The PDK used here is ASAP7 with modified .lib files: the timing, capacitance and power values were changed, while the .lef, .gds and wire RC files are unchanged. All results below are for the modified .lib, and differ from what the original PDK gives.

--- config.mk ---
export PLATFORM = asap7
export DESIGN_NAME = audio_sequencer
export DESIGN_NICKNAME = d
export VERILOG_FILES = /design/src/rtl/audio_sequencer.sv
export SDC_FILE = /design/constraint.sdc
export NUM_CORES = 1
export LEC_CHECK = 0
export ABC_AREA = 0
export BC_NLDM_LIB_FILES = /design/modified/asap7sc7p5t_AO_RVT_FF_nldm_211120.lib /design/modified/asap7sc7p5t_INVBUF_RVT_FF_nldm_220122.lib /design/modified/asap7sc7p5t_OA_RVT_FF_nldm_211120.lib /design/modified/asap7sc7p5t_SIMPLE_RVT_FF_nldm_211120.lib /design/modified/asap7sc7p5t_SEQ_RVT_FF_nldm_220123.lib
export CAP_MARGIN = 20
export CELL_PAD_IN_SITES_DETAIL_PLACEMENT = 1
export CELL_PAD_IN_SITES_GLOBAL_PLACEMENT = 1
export CORE_MARGIN = 1.2
export CORE_UTILIZATION = 46
export CORNER = BC
export DETAILED_ROUTE_END_ITERATION = 8
export DONT_BUFFER_PORTS = 1
export PLACE_DENSITY_LB_ADDON = 0.1
export SLEW_MARGIN = 20
export SYNTH_ARGS = -nofsm -noshare
export SYNTH_HDL_FRONTEND = slang
export SYNTH_SLANG_ARGS = --single-unit
--- constraint.sdc ---
# times in ps, capacitances in fF
create_clock -name CLK -period 350 [get_ports CLK]
set_input_delay 17.5 -clock CLK [delete_from_list [all_inputs] [get_ports CLK]]
set_output_delay 17.5 -clock CLK [all_outputs]
set_load 1 [all_outputs]
--- src/rtl/audio_sequencer.sv ---
// audio_sequencer: CHANNELS independent note players sharing one note memory port.
// A tempo tick marks channels pending; a 3-cycle fetch FSM serves them lowest index first.
`default_nettype none

module audio_sequencer #(
  parameter int CHANNELS = 4,
  parameter int NOTE_W   = 8,
  parameter int ADDR_W   = 10,
  parameter int LEN_W    = 8,
  parameter int DIV_W    = 25
) (
  input  logic                       CLK,
  input  logic                       Reset,
  input  logic [DIV_W-1:0]           TempoDiv,
  input  logic                       CfgWe,
  input  logic [2:0]                 CfgChan,
  input  logic [ADDR_W-1:0]          CfgBase,
  input  logic [LEN_W-1:0]           CfgLen,
  input  logic                       CfgLoop,
  input  logic [CHANNELS-1:0]        Start,
  input  logic [CHANNELS-1:0]        Stop,
  output logic                       MemRd,
  output logic [ADDR_W-1:0]          MemAddr,
  input  logic [NOTE_W-1:0]          MemData,
  output logic [CHANNELS*NOTE_W-1:0] Note,
  output logic [CHANNELS-1:0]        NoteStrobe,
  output logic [CHANNELS-1:0]        Busy,
  output logic [CHANNELS-1:0]        Done
);

  localparam int SEL_W = (CHANNELS > 1) ? $clog2(CHANNELS) : 1;
  localparam logic [LEN_W:0] POS_ONE = (LEN_W+1)'(1);

  typedef enum logic [1:0] {
    IDLE    = 2'd0,
    ISSUE   = 2'd1,
    CAPTURE = 2'd2
  } state_t;

  state_t              state, state_nxt;
  logic [SEL_W-1:0]    sel, sel_nxt, low_idx;
  logic                fetch_kill;

  logic [DIV_W-1:0]    cnt;
  logic                tick;

  logic [ADDR_W-1:0]   cfg_base [CHANNELS];
  logic [LEN_W-1:0]    cfg_len  [CHANNELS];
  logic [CHANNELS-1:0] cfg_loop;
  logic [ADDR_W-1:0]   act_base [CHANNELS];
  logic [LEN_W-1:0]    act_len  [CHANNELS];
  logic [CHANNELS-1:0] act_loop;
  logic [LEN_W:0]      pos      [CHANNELS];
  logic [NOTE_W-1:0]   note     [CHANNELS];

  logic [CHANNELS-1:0] pending, pend_nxt, go, kill, capture, advance;
  logic [ADDR_W-1:0]   addr_sum;

  assign tick = (cnt >= TempoDiv);

  always_ff @(posedge CLK or negedge Reset) begin
    if (!Reset) cnt <= '0;
    else if (tick) cnt <= '0;
    else cnt <= cnt + DIV_W'(1);
  end

  // A kill (Stop or accepted Start) overrides any tick or capture in the same cycle.
  always_comb begin
    go       = '0;
    kill     = '0;
    capture  = '0;
    advance  = '0;
    pend_nxt = '0;
    for (int c = 0; c < CHANNELS; c++) begin
      go[c]      = Start[c] & ~Stop[c] & (cfg_len[c] != '0);
      kill[c]    = Stop[c] | go[c];
      capture[c] = (state == CAPTURE) && (sel == SEL_W'(c)) && !fetch_kill;
      advance[c] = tick & Busy[c] & ~pending[c];
      if (Stop[c])
        pend_nxt[c] = 1'b0;
      else if (go[c])
        pend_nxt[c] = tick;
      else
        pend_nxt[c] = (pending[c] & ~capture[c]) |
                      (advance[c] & ((pos[c] < {1'b0, act_len[c]}) | act_loop[c]));
    end
  end

  always_comb begin
    low_idx = '0;
    for (int i = CHANNELS - 1; i >= 0; i--) begin
      if (pend_nxt[i]) low_idx = SEL_W'(i);
    end
  end

  always_comb begin
    state_nxt = state;
    sel_nxt   = sel;
    case (state)
      IDLE: begin
        if (|pend_nxt) begin
          state_nxt = ISSUE;
          sel_nxt   = low_idx;
        end
      end
      ISSUE:   state_nxt = CAPTURE;
      CAPTURE: state_nxt = IDLE;
      default: state_nxt = IDLE;
    endcase
  end

  always_ff @(posedge CLK or negedge Reset) begin
    if (!Reset) begin
      state      <= IDLE;
      sel        <= '0;
      fetch_kill <= 1'b0;
    end else begin
      state <= state_nxt;
      sel   <= sel_nxt;
      if (state == ISSUE) fetch_kill <= kill[sel];
    end
  end

  assign addr_sum = act_base[sel] + ADDR_W'(pos[sel]);
  assign MemRd    = (state == ISSUE);
  assign MemAddr  = (state == ISSUE) ? addr_sum : '0;

  always_ff @(posedge CLK or negedge Reset) begin
    if (!Reset) begin
      pending    <= '0;
      NoteStrobe <= '0;
      Done       <= '0;
      Busy       <= '0;
      cfg_loop   <= '0;
      act_loop   <= '0;
      for (int c = 0; c < CHANNELS; c++) begin
        cfg_base[c] <= '0;
        cfg_len[c]  <= '0;
        act_base[c] <= '0;
        act_len[c]  <= '0;
        pos[c]      <= '0;
        note[c]     <= '0;
      end
    end else begin
      pending    <= pend_nxt;
      NoteStrobe <= '0;
      Done       <= '0;
      for (int c = 0; c < CHANNELS; c++) begin
        if (CfgWe && (CfgChan == 3'(c))) begin
          cfg_base[c] <= CfgBase;
          cfg_len[c]  <= CfgLen;
          cfg_loop[c] <= CfgLoop;
        end
        if (Stop[c]) begin
          Busy[c] <= 1'b0;
          note[c] <= '0;
        end else if (go[c]) begin
          Busy[c]     <= 1'b1;
          pos[c]      <= '0;
          note[c]     <= '0;
          act_base[c] <= cfg_base[c];
          act_len[c]  <= cfg_len[c];
          act_loop[c] <= cfg_loop[c];
        end else begin
          // capture and advance never coincide: a channel being fetched is still pending
          if (capture[c]) begin
            note[c]       <= MemData;
            NoteStrobe[c] <= 1'b1;
            pos[c]        <= pos[c] + POS_ONE;
          end
          if (advance[c] && !(pos[c] < {1'b0, act_len[c]})) begin
            if (act_loop[c]) begin
              pos[c] <= '0;
            end else begin
              Busy[c] <= 1'b0;
              note[c] <= '0;
              Done[c] <= 1'b1;
            end
          end
        end
      end
    end
  end

  for (genvar g = 0; g < CHANNELS; g++) begin : g_note
    assign Note[g*NOTE_W +: NOTE_W] = note[g];
  end

endmodule

`default_nettype wire

--- asap7_excerpts/config.mk ---
# Some lines of asap7/config.mk
# A value set with ?= is a default, which the design's own settings replace.
export DONT_USE_CELLS          = *x1p*_ASAP7* *xp*_ASAP7*
export DONT_USE_CELLS          += SDF* ICG*
export IO_PLACER_H             ?= M4
export IO_PLACER_V             ?= M5
export MIN_ROUTING_LAYER       ?= M2
export MIN_CLK_ROUTING_LAYER   ?= M4
export MAX_ROUTING_LAYER       ?= M7
--- asap7_excerpts/tech.lef ---
# Some lines of asap7/lef/asap7_tech_1x_201209.lef
LAYER M1
  TYPE ROUTING ;
  DIRECTION VERTICAL ;
  PITCH 0.036 ;
  WIDTH 0.018 ;
END M1
LAYER M2
  TYPE ROUTING ;
  DIRECTION HORIZONTAL ;
  WIDTH 0.018 ;
  PITCH 0.045 0.036 ;
END M2
LAYER M3
  TYPE ROUTING ;
  DIRECTION VERTICAL ;
  PITCH 0.036 ;
  WIDTH 0.018 ;
END M3
LAYER M4
  TYPE ROUTING ;
  DIRECTION HORIZONTAL ;
  PITCH 0.048 ;
  WIDTH 0.024 ;
END M4
LAYER M5
  TYPE ROUTING ;
  DIRECTION VERTICAL ;
  PITCH 0.048 ;
  WIDTH 0.024 ;
END M5
LAYER M6
  TYPE ROUTING ;
  DIRECTION HORIZONTAL ;
  PITCH 0.064 ;
  WIDTH 0.032 ;
END M6
LAYER M7
  TYPE ROUTING ;
  DIRECTION VERTICAL ;
  PITCH 0.064 ;
  WIDTH 0.032 ;
  TYPE ROUTING ;
  DIRECTION VERTICAL ;
END M7
# Some lines of asap7/lef/asap7sc7p5t_28_R_1x_220121a.lef
SITE asap7sc7p5t
  CLASS CORE ;
  SIZE 0.054 BY 0.270 ;
END asap7sc7p5t
--- asap7_excerpts/setRC.tcl ---
# Some lines of asap7/setRC.tcl
# Resistance in kohm and capacitance in fF, per um of wire. Final timing uses extracted values instead.
set_layer_rc -layer M2 -resistance 4.62311E-02 -capacitance 1.84542E-01
set_layer_rc -layer M3 -resistance 3.63251E-02 -capacitance 1.53955E-01
set_layer_rc -layer M4 -resistance 2.03083E-02 -capacitance 1.89434E-01
set_layer_rc -layer M5 -resistance 1.93005E-02 -capacitance 1.71593E-01
set_layer_rc -layer M6 -resistance 1.18619E-02 -capacitance 1.76146E-01
set_layer_rc -layer M7 -resistance 1.25311E-02 -capacitance 1.47030E-01
set_wire_rc -signal -resistance 3.23151E-02 -capacitance 1.73323E-01
set_wire_rc -clock -resistance 5.13971E-02 -capacitance 1.44549E-01
--- asap7_excerpts/modified/cells.lib ---
/* modified .lib: these are not the original PDK's values */
/* Excerpt of the modified library that the flow read. Cells: for some kinds of gate, the type with
   the most instances after synthesis of run 1. It also covers part of the worst setup path after
   synthesis of run 1. Delay tables are given for some arcs of that path, cut to the rows and
   columns near its slews and loads. Where several tables fit an arc's edges, the slowest sets its
   delay; tables that set no delay on this path are left out. Further tables are examples, with
   their first few index points only. Units and nominal conditions, the same in each file, are given
   once. Other cells, attributes and tables are omitted. */
/* /design/modified/asap7sc7p5t_AO_RVT_FF_nldm_211120.lib (modified) */
library (asap7sc7p5t_AO_RVT_FF_nldm_211120) {
  delay_model : table_lookup;
  capacitive_load_unit (1,ff);
  leakage_power_unit : "1pW";
  time_unit : "1ps";
  voltage_unit : "1V";
  nom_voltage : 0.77;
  lu_table_template (delay_template_7x7_x1) {
    variable_1 : input_net_transition;
    variable_2 : total_output_net_capacitance;
  }
  power_lut_template (power_template_7x7_x1) {
    variable_1 : input_transition_time;
    variable_2 : total_output_net_capacitance;
  }
  cell (AO21x1_ASAP7_75t_R) {
    area : 0.08748;
    leakage_power () {
      value : 58.2307;
    }
    pin (Y) {
      direction : output;
      function : "(A1 * A2) + (B)";
      timing () {
        related_pin : "A1";
        timing_sense : positive_unate;
        timing_type : combinational;
        cell_rise (delay_template_7x7_x1) {
          index_1 ("5, 10");
          index_2 ("0.72, 1.44");
          values ( \
            "12.1824, 14.4298", \
            "13.0499, 15.3009" \
          );
        }
      }
      internal_power () {
        related_pin : "B";
        when : "(!A1 * !A2)";
        rise_power (power_template_7x7_x1) {
          index_1 ("5, 10, 20");
          index_2 ("0.72, 1.44");
          values ( \
            "0.105879, 0.11086", \
            "0.100795, 0.104893", \
            "0.097818, 0.101533" \
          );
        }
      }
    }
    pin (A1) {
      direction : input;
      capacitance : 0.75021;
      rise_capacitance : 0.75021;
      fall_capacitance : 0.740032;
    }
    pin (A2) {
      direction : input;
      capacitance : 0.767349;
      rise_capacitance : 0.767349;
      fall_capacitance : 0.767141;
    }
    pin (B) {
      direction : input;
      capacitance : 0.7677;
      rise_capacitance : 0.75845;
      fall_capacitance : 0.7677;
    }
  }
}
/* /design/modified/asap7sc7p5t_INVBUF_RVT_FF_nldm_220122.lib (modified) */
library (asap7sc7p5t_INVBUF_RVT_FF_nldm_211120) {
  lu_table_template (delay_template_7x7_x1) {
    variable_1 : input_net_transition;
    variable_2 : total_output_net_capacitance;
  }
  cell (BUFx2_ASAP7_75t_R) {
    area : 0.0729;
    leakage_power () {
      value : 134.817;
    }
    pin (Y) {
      direction : output;
      function : "A";
      timing () {
        related_pin : "A";
        timing_sense : positive_unate;
        timing_type : combinational;
        cell_fall (delay_template_7x7_x1) {
          index_1 ("10, 20, 40");
          index_2 ("2.88, 5.76, 11.52");
          values ( \
            "16.7277, 20.4004, 27.1321", \
            "19.768, 23.4433, 30.134", \
            "24.5054, 28.306, 35.0846" \
          );
        }
      }
    }
    pin (A) {
      direction : input;
      capacitance : 0.605894;
      rise_capacitance : 0.605894;
      fall_capacitance : 0.605541;
    }
  }
  cell (INVx1_ASAP7_75t_R) {
    area : 0.04374;
    leakage_power () {
      value : 26.093;
    }
    pin (Y) {
      direction : output;
      function : "!A";
      timing () {
        related_pin : "A";
        timing_sense : negative_unate;
        timing_type : combinational;
        cell_rise (delay_template_7x7_x1) {
          index_1 ("5, 10");
          index_2 ("0.72, 1.44, 2.88");
          values ( \
            "6.33211, 8.73981, 13.4545", \
            "8.13408, 10.7901, 15.4835" \
          );
        }
      }
    }
    pin (A) {
      direction : input;
      capacitance : 0.608507;
      rise_capacitance : 0.608473;
      fall_capacitance : 0.608507;
    }
  }
}
/* /design/modified/asap7sc7p5t_OA_RVT_FF_nldm_211120.lib (modified) */
library (asap7sc7p5t_OA_RVT_FF_nldm_211120) {
  lu_table_template (delay_template_7x7_x1) {
    variable_1 : input_net_transition;
    variable_2 : total_output_net_capacitance;
  }
  cell (OA211x2_ASAP7_75t_R) {
    area : 0.11664;
    pin (Y) {
      direction : output;
      function : "(A1 * B * C) + (A2 * B * C)";
      timing () {
        related_pin : "A2";
        timing_sense : positive_unate;
        timing_type : combinational;
        cell_fall (delay_template_7x7_x1) {
          index_1 ("20, 40");
          index_2 ("1.44, 2.88");
          values ( \
            "27.9475, 30.8733", \
            "33.8675, 36.7693" \
          );
        }
      }
    }
    pin (A1) {
      direction : input;
      capacitance : 0.503284;
      rise_capacitance : 0.499074;
      fall_capacitance : 0.503284;
    }
    pin (A2) {
      direction : input;
      capacitance : 0.53049;
      rise_capacitance : 0.530162;
      fall_capacitance : 0.53049;
    }
    pin (B) {
      direction : input;
      capacitance : 0.406426;
      rise_capacitance : 0.406426;
      fall_capacitance : 0.400171;
    }
    pin (C) {
      direction : input;
      capacitance : 0.415953;
      rise_capacitance : 0.415953;
      fall_capacitance : 0.408402;
    }
  }
  cell (OA21x2_ASAP7_75t_R) {
    area : 0.10206;
    leakage_power () {
      value : 159.831;
    }
    pin (Y) {
      direction : output;
      function : "(A1 * B) + (A2 * B)";
    }
    pin (A1) {
      direction : input;
      capacitance : 0.575072;
      rise_capacitance : 0.567412;
      fall_capacitance : 0.575072;
    }
    pin (A2) {
      direction : input;
      capacitance : 0.603096;
      rise_capacitance : 0.603096;
      fall_capacitance : 0.603032;
    }
    pin (B) {
      direction : input;
      capacitance : 0.591779;
      rise_capacitance : 0.591779;
      fall_capacitance : 0.585204;
    }
  }
}
/* /design/modified/asap7sc7p5t_SIMPLE_RVT_FF_nldm_211120.lib (modified) */
library (asap7sc7p5t_SIMPLE_RVT_FF_nldm_250407) {
  lu_table_template (delay_template_7x7) {
    variable_1 : input_net_transition;
    variable_2 : total_output_net_capacitance;
  }
  power_lut_template (power_template_7x7) {
    variable_1 : input_transition_time;
    variable_2 : total_output_net_capacitance;
  }
  cell (AND2x2_ASAP7_75t_R) {
    area : 0.08748;
    cell_leakage_power : 105.098;
    leakage_power () {
      value : 105.098;
    }
    pin (Y) {
      direction : output;
      function : "(A * B)";
      timing () {
        related_pin : "B";
        timing_sense : positive_unate;
        timing_type : combinational;
        cell_rise (delay_template_7x7) {
          index_1 ("5, 10");
          index_2 ("1.44, 2.88, 5.76");
          values ( \
            "13.6794, 16.0402, 20.0992", \
            "15.047, 17.3974, 21.469" \
          );
        }
      }
    }
    pin (A) {
      direction : input;
      capacitance : 0.554216;
      rise_capacitance : 0.554216;
      fall_capacitance : 0.543151;
    }
    pin (B) {
      direction : input;
      capacitance : 0.565471;
      rise_capacitance : 0.564616;
      fall_capacitance : 0.565471;
    }
  }
  cell (MAJx2_ASAP7_75t_R) {
    area : 0.13122;
    cell_leakage_power : 210.489;
    leakage_power () {
      value : 210.489;
    }
    pin (Y) {
      direction : output;
      function : "(A * B) + (A * C) + (B * C)";
      timing () {
        related_pin : "A";
        timing_sense : positive_unate;
        timing_type : combinational;
        when : "(B * !C)";
        cell_fall (delay_template_7x7) {
          index_1 ("20, 40");
          index_2 ("1.44, 2.88");
          values ( \
            "18.6171, 20.6383", \
            "22.7372, 24.8273" \
          );
        }
      }
    }
    pin (A) {
      direction : input;
      capacitance : 0.607282;
      rise_capacitance : 0.607282;
      fall_capacitance : 0.607;
    }
    pin (B) {
      direction : input;
      capacitance : 1.15064;
      rise_capacitance : 1.14048;
      fall_capacitance : 1.15064;
    }
    pin (C) {
      direction : input;
      capacitance : 0.990895;
      rise_capacitance : 0.988549;
      fall_capacitance : 0.990895;
    }
  }
  cell (NAND2x1_ASAP7_75t_R) {
    area : 0.08748;
    cell_leakage_power : 64.2601;
    leakage_power () {
      value : 64.2601;
    }
    pin (Y) {
      direction : output;
      function : "(!A) + (!B)";
      timing () {
        related_pin : "B";
        timing_sense : negative_unate;
        timing_type : combinational;
        cell_fall (delay_template_7x7) {
          index_1 ("20, 40, 80");
          index_2 ("0.72, 1.44");
          values ( \
            "7.677, 10.1578", \
            "9.19413, 12.5235", \
            "10.7022, 15.0034" \
          );
        }
      }
      internal_power () {
        related_pin : "B";
        rise_power (power_template_7x7) {
          index_1 ("5, 10");
          index_2 ("0.72, 1.44");
          values ( \
            "0.396258, 0.433238", \
            "0.36141, 0.393495" \
          );
        }
      }
    }
    pin (A) {
      direction : input;
      capacitance : 1.20846;
      rise_capacitance : 1.20846;
      fall_capacitance : 1.17075;
    }
    pin (B) {
      direction : input;
      capacitance : 1.21022;
      rise_capacitance : 1.20841;
      fall_capacitance : 1.21022;
    }
  }
  cell (NOR2x1_ASAP7_75t_R) {
    area : 0.08748;
    cell_leakage_power : 50.0015;
    leakage_power () {
      value : 50.0015;
    }
    pin (Y) {
      direction : output;
      function : "(!A * !B)";
      timing () {
        related_pin : "A";
        timing_sense : negative_unate;
        timing_type : combinational;
        cell_rise (delay_template_7x7) {
          index_1 ("5, 10");
          index_2 ("0.72, 1.44");
          values ( \
            "7.89409, 10.0919", \
            "9.31204, 11.58" \
          );
        }
      }
    }
    pin (A) {
      direction : input;
      capacitance : 1.26375;
      rise_capacitance : 1.22119;
      fall_capacitance : 1.26375;
    }
    pin (B) {
      direction : input;
      capacitance : 1.28086;
      rise_capacitance : 1.28086;
      fall_capacitance : 1.27859;
    }
  }
  cell (OR2x2_ASAP7_75t_R) {
    area : 0.08748;
    cell_leakage_power : 106.799;
    leakage_power () {
      value : 106.799;
    }
    pin (Y) {
      direction : output;
      function : "(A) + (B)";
      timing () {
        related_pin : "A";
        timing_sense : positive_unate;
        timing_type : combinational;
        cell_rise (delay_template_7x7) {
          index_1 ("5, 10, 20");
          index_2 ("1.44, 2.88, 5.76");
          values ( \
            "12.4268, 14.4759, 18.0883", \
            "13.7846, 15.8284, 19.4475", \
            "16.3437, 18.3875, 21.9969" \
          );
        }
      }
    }
    pin (A) {
      direction : input;
      capacitance : 0.654496;
      rise_capacitance : 0.640123;
      fall_capacitance : 0.654496;
    }
    pin (B) {
      direction : input;
      capacitance : 0.652128;
      rise_capacitance : 0.652128;
      fall_capacitance : 0.651477;
    }
  }
  cell (TIEHIx1_ASAP7_75t_R) {
    area : 0.04374;
    cell_leakage_power : 1.18484;
    leakage_power () {
      value : 1.18484;
    }
    pin (H) {
      direction : output;
      function : "1";
    }
  }
  cell (XNOR2x2_ASAP7_75t_R) {
    area : 0.16038;
    cell_leakage_power : 242.353;
    leakage_power () {
      value : 242.353;
    }
    pin (Y) {
      direction : output;
      function : "(A * B) + (!A * !B)";
      timing () {
        related_pin : "B";
        timing_sense : non_unate;
        timing_type : combinational;
        cell_rise (delay_template_7x7) {
          index_1 ("5, 10");
          index_2 ("1.44, 2.88, 5.76");
          values ( \
            "20.0776, 22.328, 26.3493", \
            "21.5305, 23.774, 27.8002" \
          );
        }
      }
    }
    pin (A) {
      direction : input;
      capacitance : 1.08224;
      rise_capacitance : 1.07583;
      fall_capacitance : 1.08224;
    }
    pin (B) {
      direction : input;
      capacitance : 1.01434;
      rise_capacitance : 1.01434;
      fall_capacitance : 0.918217;
    }
  }
}
/* /design/modified/asap7sc7p5t_SEQ_RVT_FF_nldm_220123.lib (modified) */
library (asap7sc7p5t_SEQ_RVT_FF_nldm_220123) {
  lu_table_template (delay_template_7x7) {
    variable_1 : input_net_transition;
    variable_2 : total_output_net_capacitance;
  }
  power_lut_template (passive_power_template_7x1) {
    variable_1 : input_transition_time;
  }
  cell (DFFASRHQNx1_ASAP7_75t_R) {
    area : 0.37908;
    leakage_power () {
      value : 188.764;
    }
    pin (QN) {
      direction : output;
      function : "IQN";
      timing () {
        related_pin : "CLK";
        timing_sense : non_unate;
        timing_type : rising_edge;
        cell_fall (delay_template_7x7) {
          index_1 ("5, 10, 20");
          index_2 ("0.72, 1.44, 2.88");
          values ( \
            "33.6006, 37.2054, 43.0161", \
            "35.0102, 38.6197, 44.4309", \
            "37.5883, 41.192, 47.0112" \
          );
        }
      }
    }
    pin (CLK) {
      direction : input;
      capacitance : 0.467931;
      rise_capacitance : 0.467931;
      fall_capacitance : 0.467751;
      internal_power () {
        when : "(!D * !RESETN * !SETN * !QN)";
        rise_power (passive_power_template_7x1) {
          index_1 ("5, 10");
          values ( \
            "0.38133, 0.375812" \
          );
        }
      }
    }
    pin (D) {
      direction : input;
      capacitance : 0.579789;
      rise_capacitance : 0.579789;
      fall_capacitance : 0.577075;
    }
    pin (RESETN) {
      direction : input;
      capacitance : 0.746705;
      rise_capacitance : 0.746705;
      fall_capacitance : 0.744282;
    }
    pin (SETN) {
      direction : input;
      capacitance : 1.08295;
      rise_capacitance : 1.08076;
      fall_capacitance : 1.08295;
    }
    ff (IQN,IQNN) {
      clear : "!SETN";
      clocked_on : "CLK";
      next_state : "!D";
      preset : "!RESETN";
    }
  }
}
The following results are with the modified .lib, not the original.
* Yosys cells after proc, flatten, opt, wreduce, memory -nomap -nowiden
Index checks and enable logic that the tools add are counted.
** Cells by class
- Bitwise gates (word level) :: 49
- Magnitude comparators :: 7
- Reduce and logical (&&, ||, !) cells :: 42
- Equal/unequal tests :: 13
- Muxes and demuxes :: 104
- $add $sub $neg :: 6
** Operator list (count)
- 9-bit 2-to-1 mux :: 18
- 8-bit 2-to-1 mux :: 20
- 1-bit 2-to-1 mux :: 53
- 9-bit by 1-bit adder with 9-bit output, second input constant :: 4
- 9-bit by 8-bit less-than comparator with 1-bit output :: 4
- 8-bit nonzero test :: 4
- 10-bit 2-to-1 mux :: 3
- 25-bit by 1-bit adder with 25-bit output, second input constant :: 1
- 25-bit greater-or-equal comparator :: 1
- 25-bit 2-to-1 mux :: 1
- 1-bit bitwise AND :: 24
- 10-bit binary-select mux with 2-bit select :: 1
- 9-bit binary-select mux with 2-bit select :: 1
- 2-bit AND reduction :: 9
- 1-bit logical AND :: 16
- 3-bit by 2-bit != test with 1-bit output, second input constant :: 4
- 1-bit inverter :: 12
- 1-bit bitwise OR :: 12
- 3-bit nonzero test :: 4
- 10-bit by 9-bit adder with 10-bit output :: 1
- 2-bit 2-to-1 mux :: 5
- 2-bit equality test, second input constant :: 3
- 3-bit by 2-bit equality test with 1-bit output, second input constant :: 2
- 1-bit logical NOT :: 5
- other kinds (11) :: 13
** Storage, ports and cells
- Flip-flop bits (word level) :: 266
- Output and inout bits :: 55
- Word-level logic and storage cells :: 264

* Depth between registers and ports, before layout
Gate-level depths: netlist of run 1.
- Depth after elaboration :: 12
- Mapped depth :: 14
- Mapped depth without buffers :: 13

* Worst setup path before layout of run 1
OpenSTA, ideal clock, no wires.
- Kind :: reg-to-output
- Start :: register sel[0]
- End :: output port MemAddr[8]
- Stages on the path, launching flop included :: 15
- Data arrival time :: 301.6 ps
- Slack :: 30.9 ps
- Buffers on the path :: 2
- Path through :: DFFASRHQNx1 BUFx2 BUFx2 OA211x2 OA22x2 OAI21x1 NAND2x1 NAND2x1 FAx1 MAJx2 MAJx2 MAJx2 MAJx2 XNOR2x2 AND2x2
** On the way
- Word-level cells in the longest chain between the ends :: 6
- Elaborated cells between the ends (all ways) :: 9
** RTL lines
- start, declared :: RTL line 41 : logic [SEL_W-1:0] sel, sel_nxt, low_idx;
- start signal, assigned :: RTL line 119 : sel <= sel_nxt;
- 2-bit inverter with 3-bit output (implied by the code) * :: RTL line 124 : assign addr_sum = act_base[sel] + ADDR_W'(pos[sel]);
- 10-bit binary-select mux with 2-bit select or 9-bit binary-select mux with 2-bit select (tied branches) :: RTL line 124
- 10-bit 2-to-1 mux (implied by the code) or 9-bit 2-to-1 mux (tied branches) (2 in series) :: RTL line 124
- 10-bit by 9-bit adder with 10-bit output * :: RTL line 124
- 10-bit 2-to-1 mux * :: RTL line 126 : assign MemAddr = (state == ISSUE) ? addr_sum : '0;
- end, declared :: RTL line 23 : output logic [ADDR_W-1:0] MemAddr,
Every way passes the cells marked *; elsewhere a longest branch is shown, timed or not. The select of a mux whose other input is x is not followed.

* Final worst setup path of run 1
Ends and elaborated chain as after synthesis.

* Use of the excerpt's cells after synthesis of run 1
** Instances and area
- DFFASRHQNx1 :: count 266, total area 100.835 sq um
- INVx1 :: count 165, total area 7.217 sq um
- NAND2x1 :: count 142, total area 12.422 sq um
- AO21x1 :: count 136, total area 11.897 sq um
- OA21x2 :: count 90, total area 9.185 sq um
- NOR2x1 :: count 84, total area 7.348 sq um
- OA211x2 :: count 76, total area 8.865 sq um
- AND2x2 :: count 73, total area 6.386 sq um
- BUFx2 :: count 67, total area 4.884 sq um
- OR2x2 :: count 58, total area 5.074 sq um
- XNOR2x2 :: count 22, total area 3.528 sq um
- MAJx2 :: count 10, total area 1.312 sq um
- TIEHIx1 :: count 1, total area 0.044 sq um
- types not in the excerpt (28) :: count 272, total area 32.120 sq um
- all cells :: count 1462, total area 211.118 sq um

* Worst setup path after synthesis of run 1, arc by arc
OpenSTA, ideal clock, no wires.
** Start of the path
- Kind :: reg-to-output
- Clock arrival at the launching flip-flop :: 0.0 ps
** Arcs
- DFFASRHQNx1 :: arc CLK->QN, edges rise->fall, slew at the input 0.0 ps, fanout 3, load 1.82 fF, cell delay 37.3 ps
- BUFx2 :: arc A->Y, edges fall->fall, slew at the input 19.4 ps, fanout 10, load 10.89 fF, cell delay 29.2 ps
- BUFx2 :: arc A->Y, edges fall->fall, slew at the input 28.8 ps, fanout 10, load 8.84 fF, cell delay 29.2 ps
- OA211x2 :: arc A2->Y, edges fall->fall, slew at the input 24.3 ps, fanout 3, load 2.49 fF, cell delay 31.4 ps
- OA22x2 :: arc B1->Y, edges fall->fall, slew at the input 14.6 ps, fanout 2, load 1.64 fF, cell delay 22.5 ps
- OAI21x1 :: arc A1->Y, edges fall->rise, slew at the input 9.7 ps, fanout 3, load 3.47 fF, cell delay 16.9 ps
- NAND2x1 :: arc B->Y, edges rise->fall, slew at the input 28.3 ps, fanout 1, load 1.21 fF, cell delay 10.2 ps
- NAND2x1 :: arc B->Y, edges fall->rise, slew at the input 13.4 ps, fanout 1, load 1.52 fF, cell delay 11.4 ps
- FAx1 :: arc CI->CON, edges rise->fall, slew at the input 17.2 ps, fanout 2, load 1.69 fF, cell delay 15.0 ps
- MAJx2 :: arc A->Y, edges fall->fall, slew at the input 22.9 ps, fanout 1, load 0.99 fF, cell delay 18.6 ps
- MAJx2 :: arc C->Y, edges fall->fall, slew at the input 6.3 ps, fanout 2, load 2.07 fF, cell delay 16.8 ps
- MAJx2 :: arc C->Y, edges fall->fall, slew at the input 8.3 ps, fanout 1, load 0.99 fF, cell delay 15.7 ps
- MAJx2 :: arc C->Y, edges fall->fall, slew at the input 6.3 ps, fanout 1, load 0.92 fF, cell delay 15.1 ps
- XNOR2x2 :: arc B->Y, edges fall->rise, slew at the input 6.1 ps, fanout 1, load 0.56 fF, cell delay 19.0 ps
- AND2x2 :: arc B->Y, edges rise->rise, slew at the input 6.4 ps, fanout 1, load 1.00 fF, cell delay 13.3 ps
** End of the path
- Data arrival time :: 301.6 ps
- Data required time :: 332.5 ps
- Slack :: 30.9 ps

The following results are with the modified .lib, not the original.
==> summary.txt, run 1 <==
Run status
  • Outcome: complete, but fails checks
  • Violated checks: negative hold slack, max-slew violations, negative setup slack

Global route
  • Total grt overflow: 0
  • Largest net degree at the start of global routing: 163
  • First-pass GRT wire length: a little under 8 mm
  • Global Route Usage Sum: 10.6%
  • Number of global-route vias before repair: 13678

Final layout
  • Footprint of the multi-input gates: ~97 µm²
  • Number of diodes added for antenna fixing: 0
  • Area used by sequential logic in the layout: approximately 100 µm²
  • Share of post-route cells with drive strength above 1: between 30% and 40%
  • Post-layout nets: between 1500 and 2000
  • Final cell utilization of the core: between 50 and 60%
  • Synthesis-to-finish area growth: 16.0%
  • Filler Cell Count: 3069

Power
  • PD cells: roughly 17000 nW/µm²
  • LEAKAGE: between 100 and 150 nW
  • Worst vdd rail ir drop: 7.38 mV

Yosys
  • Portion of synthesized cell area occupied by the leading cell type: 47.8%
  • Yosys top cell by area: DFFASRHQNx1_ASAP7_75t_R
  • Yosys warns: 1
  • Sequential share of the synthesized area: between 40 and 50%
  • Post-Synthesis Cell Area: between 200 and 250 µm²
  • Cell count after synthesis: 1462
  • Cells taking the most area after synthesis: DFFASRHQNx1_ASAP7_75t_R 48%, NAND2x1_ASAP7_75t_R 5.9%, AO21x1_ASAP7_75t_R 5.6%
  • Number of storage elements in the synthesis netlist: 266
  • Synthesized area per cell: 0.144 µm²
  • Post-synthesis cell type count: 41

Setup path
  • Worst reg2reg path depth: 9
  • Critical Setup Path Class: register to output port
  • Maximum fanout count along the critical path: 6
  • Reg2reg start: cnt[12]$_DFF_PN0_
  • Category of the worst setup path capture point: output port
  • Required time of the worst setup path: between 300 and 400 ps
  • Category of the worst setup path launch point: register
  • RR Endpoint: pos[14]$_DFFE_PN0N_
  • Arrival time of the worst setup path: 344 ps
  • Slack of the worst reg-to-reg path: roughly 19 ps

Floorplanning
  • Core Box Area: 449 µm²
  • Horizontal die dimension: around 24 µm
  • Full die area: 568 µm²
  • I/O pin cnt: 121
  • Initial core utilization: between 40% and 50%
  • Overall die height: around 24 µm
  • Placement row count: around 80

CTS
  • Number of H-tree levels: 1
  • Total clock sinks: roughly 270
  • Clock root buffer: BUFx8_ASAP7_75t_R
  • Max clock buf depth: 3
  • Clock Pin Slew Worst Setup and Hold Paths: between 10 and 15 ps
  • Clock Latency Late Sink: about 63 ps
  • Total CTS buffers: 15
  • TritonCTS clock tree: built

Route
  • Post-detailed-route count of antenna-violating nets: 0
  • Residual DRC: 0
  • M3 Routed Length: approximately 2.5 mm
  • Number of violations reported at the end of detailed-routing iteration 0: approximately 410
  • Pre-antenna DRT Iters: 4
  • Number of vias in the routed layout: 15035
  • Total Wirelength: 5.06 mm
  • Final routed wire length divided by cell count: between 2 and 2.5 µm
  • Routed length on M2: 2.00 mm
  • Vias per cell: 7.37
  • M4 layer wire length in the routed design: 465 µm

Place
  • Routability cong.: 0.560
  • Number of buffers added on ports: 0
  • Setup slack at placement: around 25 ps
  • Post-DP HPWL: ~3.6 mm

Timing
  • Minimum clock period: about 360 ps
  • Worst hold slack after final layout: -2.76 ps
  • Final setup slack of the worst path: -12.0 ps
  • RSZ-0062 raised after global routing: yes
  • Count of final max-slew check failures: 39
  • Final count of negative-setup-slack endpoints: 2
  • Slew headroom: -3.53%
  • Slew of the pin with the lowest slew margin: 331 ps
  • Total Neg Setup Slack: -21.3 ps
  • Final hold viol count: 1
  • Fmax: 2.76 GHz
  • Fraction of the cycle the final worst path needs: 103%
  • Post-Route Skew: 6.40 ps

Job
  • Max-cap violations: 0

Hold path
  • Min-Delay Endpoint: Busy[0]$_DFFE_PN0P_
  • Worst Min Path Start: Start[0]
  • Hold depth: 3
  • Worst hold path class: input pin to register
## critical path, stage by stage, from the launching register on
cell                     delay, ps
DFFASRHQNx1_ASAP7_75t_R         40
BUFx6f_ASAP7_75t_R              17
BUFx12f_ASAP7_75t_R             14
NAND2x1_ASAP7_75t_R              6
OA211x2_ASAP7_75t_R             31
OR4x1_ASAP7_75t_R               28
OAI21x1_ASAP7_75t_R             10
NAND2x1_ASAP7_75t_R             10
NAND2x1_ASAP7_75t_R             11
FAx1_ASAP7_75t_R                14
MAJx2_ASAP7_75t_R               18
MAJx2_ASAP7_75t_R               16
MAJx2_ASAP7_75t_R               16
MAJx2_ASAP7_75t_R               15
XNOR2x2_ASAP7_75t_R             20
AND2x4_ASAP7_75t_R              13
## repair_timing
item | 4_1_cts | 5_1_grt
hold endpoints to repair | 285 | 1
pin swaps | 9 | 12
cloned | 4 | 0
setup endpoints to repair | 5 | 4
hold buffers | 169 | 1
resized for setup | 13 | 4
setup buffers | 8 | 3
## area by class of cell
class	count	share of cell area [%]
sequential	266	41.2
multi-input combinational	954	39.7
timing repair buffer	211	7.16
tie	266	4.75
inverter	165	2.96
clock buffer	21	2.31
tap	156	1.86
clock inverter	1	0.0417
## flip-flops by register name, indices dropped and copies added (netlist names), 25 cells and up
signal / flops
Note: 32
act_len: 32
cnt: 25
cfg_base: 40
act_base: 40
pos: 36
cfg_len: 32
## metal layers
metal / vias to the layer above / part of all wire, % / GRT usage, %
M1: 5487 / - / -
M2: 8723 / 40 / 26.2
M3: 752 / 49 / 21.9
M4: 73 / 9.2 / 2.36
M5: 0 / 1.8 / 1.22
M6: 0 / 0 / 0
M7: - / 0 / 0
## Yosys cell counts, drive strengths merged
| library cell | instances |
|---|---|
| AND3 | 50 |
| OA22 | 9 |
| AND4 | 18 |
| MAJ | 10 |
| AO22 | 3 |
| AOI211 | 6 |
| DFFASRHQN | 266 |
| TIEHI | 1 |
| AO221 | 5 |
| OR3 | 27 |
| BUF | 76 |
| OAI22 | 4 |
| OAI21 | 28 |
| OA222 | 2 |
| OA21 | 90 |
| AO31 | 2 |
| NAND2 | 142 |
| OA211 | 76 |
| AO211 | 5 |
| AND5 | 9 |
| AND2 | 74 |
| OR4 | 11 |
| OR5 | 9 |
| AOI22 | 4 |
| INV | 165 |
| FA | 1 |
| OR2 | 58 |
| XOR2 | 7 |
| NOR3 | 3 |
| OA31 | 6 |
| XNOR2 | 22 |
| NOR2 | 85 |
| AO21 | 136 |
| AOI21 | 46 |
| AO222 | 1 |
| AO32 | 5 |
## report_power, final
part / internal, W / switching (W) / total [W] / leakage, nW
registers: 0.00129 / 0.000180 / 0.00147 / 29.7
clock network: 0.000596 / 0.000381 / 0.000977 / 8.73
logic: 0.000924 / 0.000692 / 0.00162 / 102
## stage by stage
stage / instances / power [W] / area, µm²
after detailed placement: 1832 / 0.00290 / 225
after global routing: 2040 / 0.00417 / 245
after global placement: 1831 / 0.00288 / 224
after CTS: 2035 / 0.00404 / 244
final: 2040 / 0.00406 / 245
after floorplan: 1727 / 0.00274 / 223
## cells by family (layout without fill, tap and decap cells)
kind of cell / Yosys count / count (layout) / share of synthesized area [%]
other cells: 1 / 266 / 0.0207
compound gates: 428 / 428 / 22.4
fa+ha+maj: 11 / 11 / 0.718
buf+inv: 241 / 398 / 6.15
flops: 266 / 266 / 47.8
simple gates: 486 / 486 / 20.8
xor+xnor: 29 / 29 / 2.20
## how the worst max path moves through the flow
stage                            start             endpoint  slack (ps)  cells past startpoint
floorplan           sel[0]$_DFFE_PN0P_           MemAddr[8]          31                     14
global placement     cnt[12]$_DFF_PN0_  pos[14]$_DFFE_PN0N_          31                      9
detailed placement   cnt[12]$_DFF_PN0_  pos[14]$_DFFE_PN0N_          25                      9
CTS                 sel[0]$_DFFE_PN0P_           MemAddr[8]         -14                     15
global route        sel[0]$_DFFE_PN0P_           MemAddr[8]         -22                     15
finish              sel[0]$_DFFE_PN0P_           MemAddr[8]         -12                     15
## placed cells by master (no fill, tap or decap), types with 5 or more instances in the layout
cell type	synthesis	layout
BUFx16f_ASAP7_75t_R	0	12
BUFx8_ASAP7_75t_R	0	5
AND5x1_ASAP7_75t_R	9	9
XNOR2x2_ASAP7_75t_R	22	22
OR2x2_ASAP7_75t_R	58	58
MAJx2_ASAP7_75t_R	10	10
AND2x2_ASAP7_75t_R	73	72
OA22x2_ASAP7_75t_R	9	9
TIEHIx1_ASAP7_75t_R	1	266
AO32x1_ASAP7_75t_R	5	5
AND3x1_ASAP7_75t_R	50	50
OAI21x1_ASAP7_75t_R	28	28
NAND2x1_ASAP7_75t_R	142	142
DFFASRHQNx1_ASAP7_75t_R	266	266
AO21x1_ASAP7_75t_R	136	135
AND4x1_ASAP7_75t_R	18	18
AOI21x1_ASAP7_75t_R	46	46
OR4x1_ASAP7_75t_R	11	11
OA31x2_ASAP7_75t_R	6	6
AO221x1_ASAP7_75t_R	5	5
BUFx2_ASAP7_75t_R	67	171
XOR2x2_ASAP7_75t_R	7	7
OR5x1_ASAP7_75t_R	9	9
OA21x2_ASAP7_75t_R	90	90
AO211x2_ASAP7_75t_R	5	5
INVx1_ASAP7_75t_R	165	163
NOR2x1_ASAP7_75t_R	84	84
OR3x1_ASAP7_75t_R	26	26
OA211x2_ASAP7_75t_R	76	76
AOI211x1_ASAP7_75t_R	6	6
BUFx3_ASAP7_75t_R	6	28
No activity file was read; power rests on OpenSTA's default activity.
==> run 2: changes to the inputs <==
- ABC_AREA: 0 -> 1
- GPL_TIMING_DRIVEN: unset -> 0
The following results are with the modified .lib, not the original.
==> summary.txt, run 2 <==
Final layout
  • Footprint of the multi-input gates: 97.1 µm²
  • Final cell utilization of the core: between 50% and 60%
  • Final standard cell count with taps included and fillers excluded: 2123
  • Area used by sequential logic in the layout: roughly 100 µm²
  • Number of diodes added for antenna fixing: 0
  • Share of post-route cells with drive strength above 1: roughly 24%
  • Commonest cells after routing, fill and taps aside: 266 x DFFASRHQNx1_ASAP7_75t_R, 266 x TIEHIx1_ASAP7_75t_R, 241 x INVx1_ASAP7_75t_R, 205 x BUFx2_ASAP7_75t_R, 178 x NOR2x1_ASAP7_75t_R
  • Filler Cell Count: between 3000 and 4000
  • Post-layout nets: roughly 2000
  • Biggest regs: act_base: 40 flops, cfg_base: 40 flops, pos: 36 flops
  • Synthesis-to-finish area growth: 17.4%

Timing
  • Count of final max-slew check failures: 0
  • Slew headroom: around half
  • Slew of the pin with the lowest slew margin: ~160 ps
  • Final hold viol count: 0
  • Final count of negative-setup-slack endpoints: 3
  • Minimum clock period: about 370 ps
  • Worst hold slack after final layout: between 2 and 2.5 ps
  • Fmax: 2.67 GHz
  • RSZ-0062 raised after global routing: yes
  • Final setup slack of the worst path: -24.5 ps
  • Fraction of the cycle the final worst path needs: 107%
  • Post-Route Skew: approximately 6.2 ps

Place
  • Total placed cells including tap cells: between 1500 and 2000
  • Routability cong.: ~0.58
  • Setup slack at placement: 13.4 ps
  • Number of buffers added on ports: 0
  • Post-DP HPWL: about 3.8 mm

Yosys
  • Portion of synthesized cell area occupied by the leading cell type: 47.4%
  • Number of storage elements in the synthesis netlist: about 270
  • Yosys top cell by area: DFFASRHQNx1_ASAP7_75t_R
  • Cells taking the most area after synthesis: DFFASRHQNx1_ASAP7_75t_R 47%, NOR2x1_ASAP7_75t_R 7.4%, AO21x1_ASAP7_75t_R 5.3%
  • Yosys warns: 1
  • Most frequently used flop master after synthesis: DFFASRHQNx1_ASAP7_75t_R
  • Synthesized area per cell: 0.143 µm²
  • Share of flip-flops with an asynchronous set or reset: between 90% and 100%
  • Most repeated cell in the gate-level netlist after synthesis: DFFASRHQNx1_ASAP7_75t_R
  • Cell count after synthesis: 1491
  • Sequential share of the synthesized area: between 40% and 50%
  • Post-Synthesis Cell Area: 213 µm²
  • Top cell types by occurrence after synthesis: 266 x DFFASRHQNx1_ASAP7_75t_R, 243 x INVx1_ASAP7_75t_R, 180 x NOR2x1_ASAP7_75t_R
  • Post-synthesis cell type count: just over 40

CTS
  • Clock Latency Late Sink: between 60 and 70 ps
  • Number of H-tree levels: 1
  • Max clock buf depth: 3
  • Total clock sinks: around 270
  • Clock Pin Slew Worst Setup and Hold Paths: roughly 14 ps
  • Total CTS buffers: 15
  • TritonCTS clock tree: built
  • Clock root buffer: BUFx8_ASAP7_75t_R

Power
  • Power spent charging and discharging nets: around 0.0012 W
  • Fraction of power spent switching nets: about a third
  • Clock network fraction of design power: 26.0%
  • Relative contribution of sequential cells to total power: about two fifths
  • PD cells: 14200 nW/µm²
  • LEAKAGE: approximately 130 nW
  • Combinational fraction of design power: between 30% and 40%
  • Internal power consumption: between 0.002 and 0.0025 W
  • Worst vdd rail ir drop: ~6.4 mV

Route
  • Top layer in use: M5
  • Residual DRC: 0
  • Vias per cell: 7.00
  • Number of violations reported at the end of detailed-routing iteration 0: about 350
  • Total Wirelength: between 5 and 6 mm
  • Post-detailed-route count of antenna-violating nets: 0
  • Number of vias in the routed layout: about 15000
  • Pre-antenna DRT Iters: 4
  • M4 layer wire length in the routed design: ~370 µm
  • M3 Routed Length: ~2.8 mm
  • Routed length on M2: 1.90 mm
  • Final routed wire length divided by cell count: 2.43 µm

Setup path
  • Required time of the worst setup path: ~330 ps
  • Critical Setup Path Class: register to output port
  • Arrival time of the worst setup path: approximately 360 ps
  • Category of the worst setup path capture point: output port
  • Category of the worst setup path launch point: register
  • Maximum fanout count along the critical path: 7

Run status
  • Violated checks: negative setup slack
  • Outcome: complete, but fails checks

Global route
  • Global Route Usage Sum: roughly 11%
  • Largest net degree at the start of global routing: 267
  • First-pass GRT wire length: between 7 and 8 mm
  • Number of global-route vias before repair: around 14000
  • Total grt overflow: 0

Floorplanning
  • Horizontal die dimension: 23.9 µm
  • Full die area: between 500 and 600 µm²
  • I/O pin cnt: 121
  • Core Box Area: between 400 and 500 µm²
  • Overall die height: 23.9 µm
  • Placement row count: around 80
  • Initial core utilization: a little under half

Job
  • Max-cap violations: 0

Hold path
  • Worst hold path class: input pin to register
==> run 2: cell types whose count changed after synthesis, sizes merged, moves of 27 or more <==
| cell | previous run | this run |
|---|---|---|
| NOR2 | 85 | 183 |
| INV | 165 | 253 |
| OA211 | 76 | 1 |
| OR2 | 58 | 19 |
| XOR2 | 7 | 37 |
| OR3 | 27 | 0 |
==> run 2: stage by stage <==
stage                     power (W)  TNS, ps  instance area, µm²
after floorplan             0.00231        0                 225
after global placement      0.00242        0                 229
after detailed placement    0.00243        0                 229
after CTS                   0.00353    -27.1                 248
after global routing        0.00365    -95.5                 250
final                       0.00355    -29.7                 250
==> run 2: layout make-up <==
| class | instances | area share (%) |
|---|---|---|
| buffer | 51 | 1.66 |
| clock inverter | 4 | 0.128 |
| multi-input combinational | 920 | 38.9 |
| tie | 266 | 4.65 |
| inverter | 253 | 4.62 |
| tap | 158 | 1.84 |
| sequential | 266 | 40.3 |
| clock buffer | 21 | 2.07 |
| timing repair buffer | 184 | 5.82 |
==> run 2: metal layers <==
layer	track usage [%]	vias to the layer above
M4	1.87	95
M5	1.78	0
M3	24.6	653
M6	0	0
M1	-	5517
M7	0	-
M2	24.1	8597
==> run 2: worst paths after layout <==
| check | start | end | slack (ps) | depth (start not counted) |
|---|---|---|---|---|
| hold reg to reg | pos[8]$_DFFE_PN0N_ | pos[8]$_DFFE_PN0N_ | 35 | 1 |
| setup reg to reg | cnt[15]$_DFF_PN0_ | Note[5]$_DFF_PN0_ | 48 | 12 |
| hold / removal | CfgBase[1] | cfg_base[1]$_DFFE_PN0P_ | 2 | 4 |
| max in group asynchronous | Reset | act_base[10]$_DFFE_PN0P_ | 221 | 6 |
| min in group asynchronous | Reset | cnt[16]$_DFF_PN0_ | 11 | 5 |
| setup / recovery | sel[1]$_DFFE_PN0P_ | MemAddr[8] | -24 | 15 |
==> run 2: power groups by stage <==
stage,clock (W),combinational (W),sequential [W]
global placement,0,0.00100,0.00142
finish,0.000923,0.00123,0.00140
floorplan,0,0.000916,0.00140
global route,0.000964,0.00128,0.00141
CTS,0.000934,0.00120,0.00140
detailed placement,0,0.00101,0.00142
==> run 2: cells by family after synthesis <==
group | share of synthesized area (%)
xor gates and xnor gates | 2.83
buffers and inverters | 7.29
AOI/OAI and AO/OA | 22.7
DFF | 47.4
and+or+nand+nor | 19.5
adders and majority gates | 0.342
other | 0.0205
==> run 2: critical path: stages (launching register included) <==
cell	delay, ps
DFFASRHQNx1_ASAP7_75t_R	40
BUFx6f_ASAP7_75t_R	18
BUFx3_ASAP7_75t_R	16
NAND2x2_ASAP7_75t_R	20
OAI22x1_ASAP7_75t_R	19
OR2x2_ASAP7_75t_R	23
NAND2x2_ASAP7_75t_R	13
AOI21x1_ASAP7_75t_R	12
AOI21x1_ASAP7_75t_R	15
FAx1_ASAP7_75t_R	15
AND2x2_ASAP7_75t_R	19
OAI21x1_ASAP7_75t_R	13
NOR2x1_ASAP7_75t_R	14
OA21x2_ASAP7_75t_R	22
AOI21x1_ASAP7_75t_R	8
OA21x2_ASAP7_75t_R	21
==> run 2: timing repair <==
action	in CTS	in global routing
pin swaps	16	15
hold buffers	156	4
setup buffers	19	3
hold endpoints to repair	423	74
endpoints found under the setup margin	5	5
==> run 3: changes to the inputs <==
- SETUP_SLACK_MARGIN: unset -> 20.0
The following results are with the modified .lib, not the original.
==> summary.txt, run 3 (synthesis gave the netlist of run 2 again) <==
Setup path
  • Maximum fanout count along the critical path: 7
  • Critical Setup Path Class: register to output port
  • Critical-path cell with the highest stage delay: DFFASRHQNx1_ASAP7_75t_R
  • Required time of the worst setup path: between 300 and 400 ps
  • Arrival time of the worst setup path: between 300 and 400 ps
  • Top Family by Delay on Critical Path: compound AO/OA/AOI/OAI gates
  • Number of buffer and inverter stages on the critical path: 3
  • Most prevalent standard cell on the critical path: BUFx6f_ASAP7_75t_R
  • Category of the worst setup path capture point: output port
  • Worst stage delay on the critical path: 40 ps
  • Category of the worst setup path launch point: register
  • Critical Path, Cell by Cell: BUFx6f, BUFx6f, NAND2x2, BUFx6f, OAI22x1, NOR2x1, AND2x2, OAI21x1, AOI21x1, FAx1, AND2x2, OAI21x1, NOR2x1, OA21x2, AOI21x1, OA21x2

Final layout
  • Commonest cells after routing, fill and taps aside: 266 x DFFASRHQNx1_ASAP7_75t_R, 266 x TIEHIx1_ASAP7_75t_R, 241 x INVx1_ASAP7_75t_R, 205 x BUFx2_ASAP7_75t_R, 178 x NOR2x1_ASAP7_75t_R
  • Final standard cell count with taps included and fillers excluded: 2126
  • Post-layout nets: roughly 2000
  • Final cell utilization of the core: a little over half
  • Number of diodes added for antenna fixing: 0
  • Finished Cell Area: ~250 µm²
  • Synthesis-to-finish area growth: 17.4%
  • Filler Cell Count: about 3200
  • Share of post-route cells with drive strength above 1: between 20% and 30%
  • Biggest regs: act_base: 40 flops, cfg_base: 40 flops, pos: 36 flops

Timing
  • Final setup slack of the worst path: -22.7 ps
  • Count of final max-slew check failures: 0
  • Fraction of the cycle the final worst path needs: 106%
  • RSZ-0062 raised after global routing: yes
  • Post-Route Skew: between 5 and 6 ps
  • Slew of the pin with the lowest slew margin: about 160 ps
  • Final hold viol count: 0
  • Final count of negative-setup-slack endpoints: 3
  • Minimum clock period: 373 ps
  • Worst hold slack after final layout: between 2 and 2.5 ps
  • Fmax: 2.68 GHz
  • Slew headroom: between 50% and 60%

CTS
  • Max clock buf depth: 3
  • Clock Pin Slew Worst Setup and Hold Paths: ~14 ps
  • Clock root buffer: BUFx8_ASAP7_75t_R
  • Number of H-tree levels: 1
  • Total CTS buffers: 15
  • Total clock sinks: between 200 and 300
  • TritonCTS clock tree: built
  • Clock Latency Late Sink: roughly 63 ps

Route
  • Number of vias in the routed layout: between 10000 and 15000
  • Final routed wire length divided by cell count: approximately 2.4 µm
  • Post-detailed-route count of antenna-violating nets: 0
  • Residual DRC: 0
  • Total Wirelength: roughly 5.2 mm
  • Number of violations reported at the end of detailed-routing iteration 0: around 340
  • Pre-antenna DRT Iters: 4
  • Vias per cell: 7.00

Global route
  • Number of global-route vias before repair: 13953
  • Largest net degree at the start of global routing: between 200 and 300
  • Global Route Usage Sum: 10.8%
  • Total grt overflow: 0
  • First-pass GRT wire length: around 7.8 mm

Place
  • Post-DP HPWL: roughly 3.8 mm
  • Number of buffers added on ports: 0
  • Total placed cells including tap cells: roughly 1900
  • Placed standard-cell area: 229 µm²
  • Routability cong.: a little under 0.6

Hold path
  • Worst hold path class: input pin to register

Floorplanning
  • Core Box Area: around 460 µm²
  • Initial core utilization: around 47%
  • Full die area: around 570 µm²
  • Horizontal die dimension: approximately 24 µm
  • Overall die height: roughly 24 µm
  • Placement row count: slightly below 80
  • I/O pin cnt: 121

Power
  • LEAKAGE: 133 nW
  • PD cells: roughly 14000 nW/µm²
  • Worst vdd rail ir drop: between 6 and 7 mV

Run status
  • Violated checks: negative setup slack
  • Outcome: complete, but fails checks

Job
  • Max-cap violations: 0
==> run 3: final timing paths <==
check | start | end | slack [ps] | cells after the start
setup / recovery | sel[0]$_DFFE_PN0P_ | MemAddr[8] | -23 | 16
hold / removal | Start[2] | act_len[11]$_DFFE_PN0P_ | 2 | 3
min in group asynchronous | Reset | cnt[16]$_DFF_PN0_ | 10 | 5
setup reg to reg | cnt[15]$_DFF_PN0_ | Note[5]$_DFF_PN0_ | 48 | 12
max in group asynchronous | Reset | act_base[10]$_DFFE_PN0P_ | 220 | 6
hold reg to reg | pos[8]$_DFFE_PN0N_ | pos[8]$_DFFE_PN0N_ | 35 | 1
==> run 3: routing by layer <==
metal / track usage, % / wire, µm / vias to the layer above
M1: - / - / 5523
M2: 24.1 / 1900 / 8594
M3: 24.6 / 2780 / 676
M4: 1.87 / 381 / 88
M5: 1.78 / 109 / 0
M6: 0 / 0 / 0
M7: 0 / 0 / -
==> run 3: final cells by class <==
type	instances	area, µm²	share of cell area, %
sequential	266	101	40.3
tie	266	11.6	4.65
inverter	253	11.5	4.62
tap	158	4.61	1.84
multi-input combinational	920	97.1	38.8
buffer	51	4.16	1.66
clock inverter	4	0.321	0.128
clock buffer	21	5.18	2.07
timing repair buffer	187	14.7	5.89
==> run 3: power by group <==
part / switching, W / internal (W)
registers: 0.000157 / 0.00124
logic: 0.000632 / 0.000600
clock network: 0.000384 / 0.000539
total: 0.00117 / 0.00238
==> run 3: per-stage QoR <==
stage / setup TNS [ps] / setup slack, ps / power (W)
5_1_grt: -93.9 / -41.4 / 0.00365
6_report: -25.1 / -22.7 / 0.00355
4_1_cts: -27.1 / -24.8 / 0.00354
3_3_place_gp: 0 / 14.1 / 0.00242
2_1_floorplan: 0 / 43.4 / 0.00231
3_5_place_dp: 0 / 13.4 / 0.00243
==> run 3: worst min-delay path, stage by stage <==
cell and delay (ps):
NAND3x1_ASAP7_75t_R 29, NOR2x1_ASAP7_75t_R 14, AO21x1_ASAP7_75t_R 14
==> run 3: timing repair <==
item                                   CTS  global route
setup buffers                           19             6
hold buffers                           156             4
setup endpoints to repair                8             6
endpoints found under the hold margin  423            74
pin swaps                               16            13
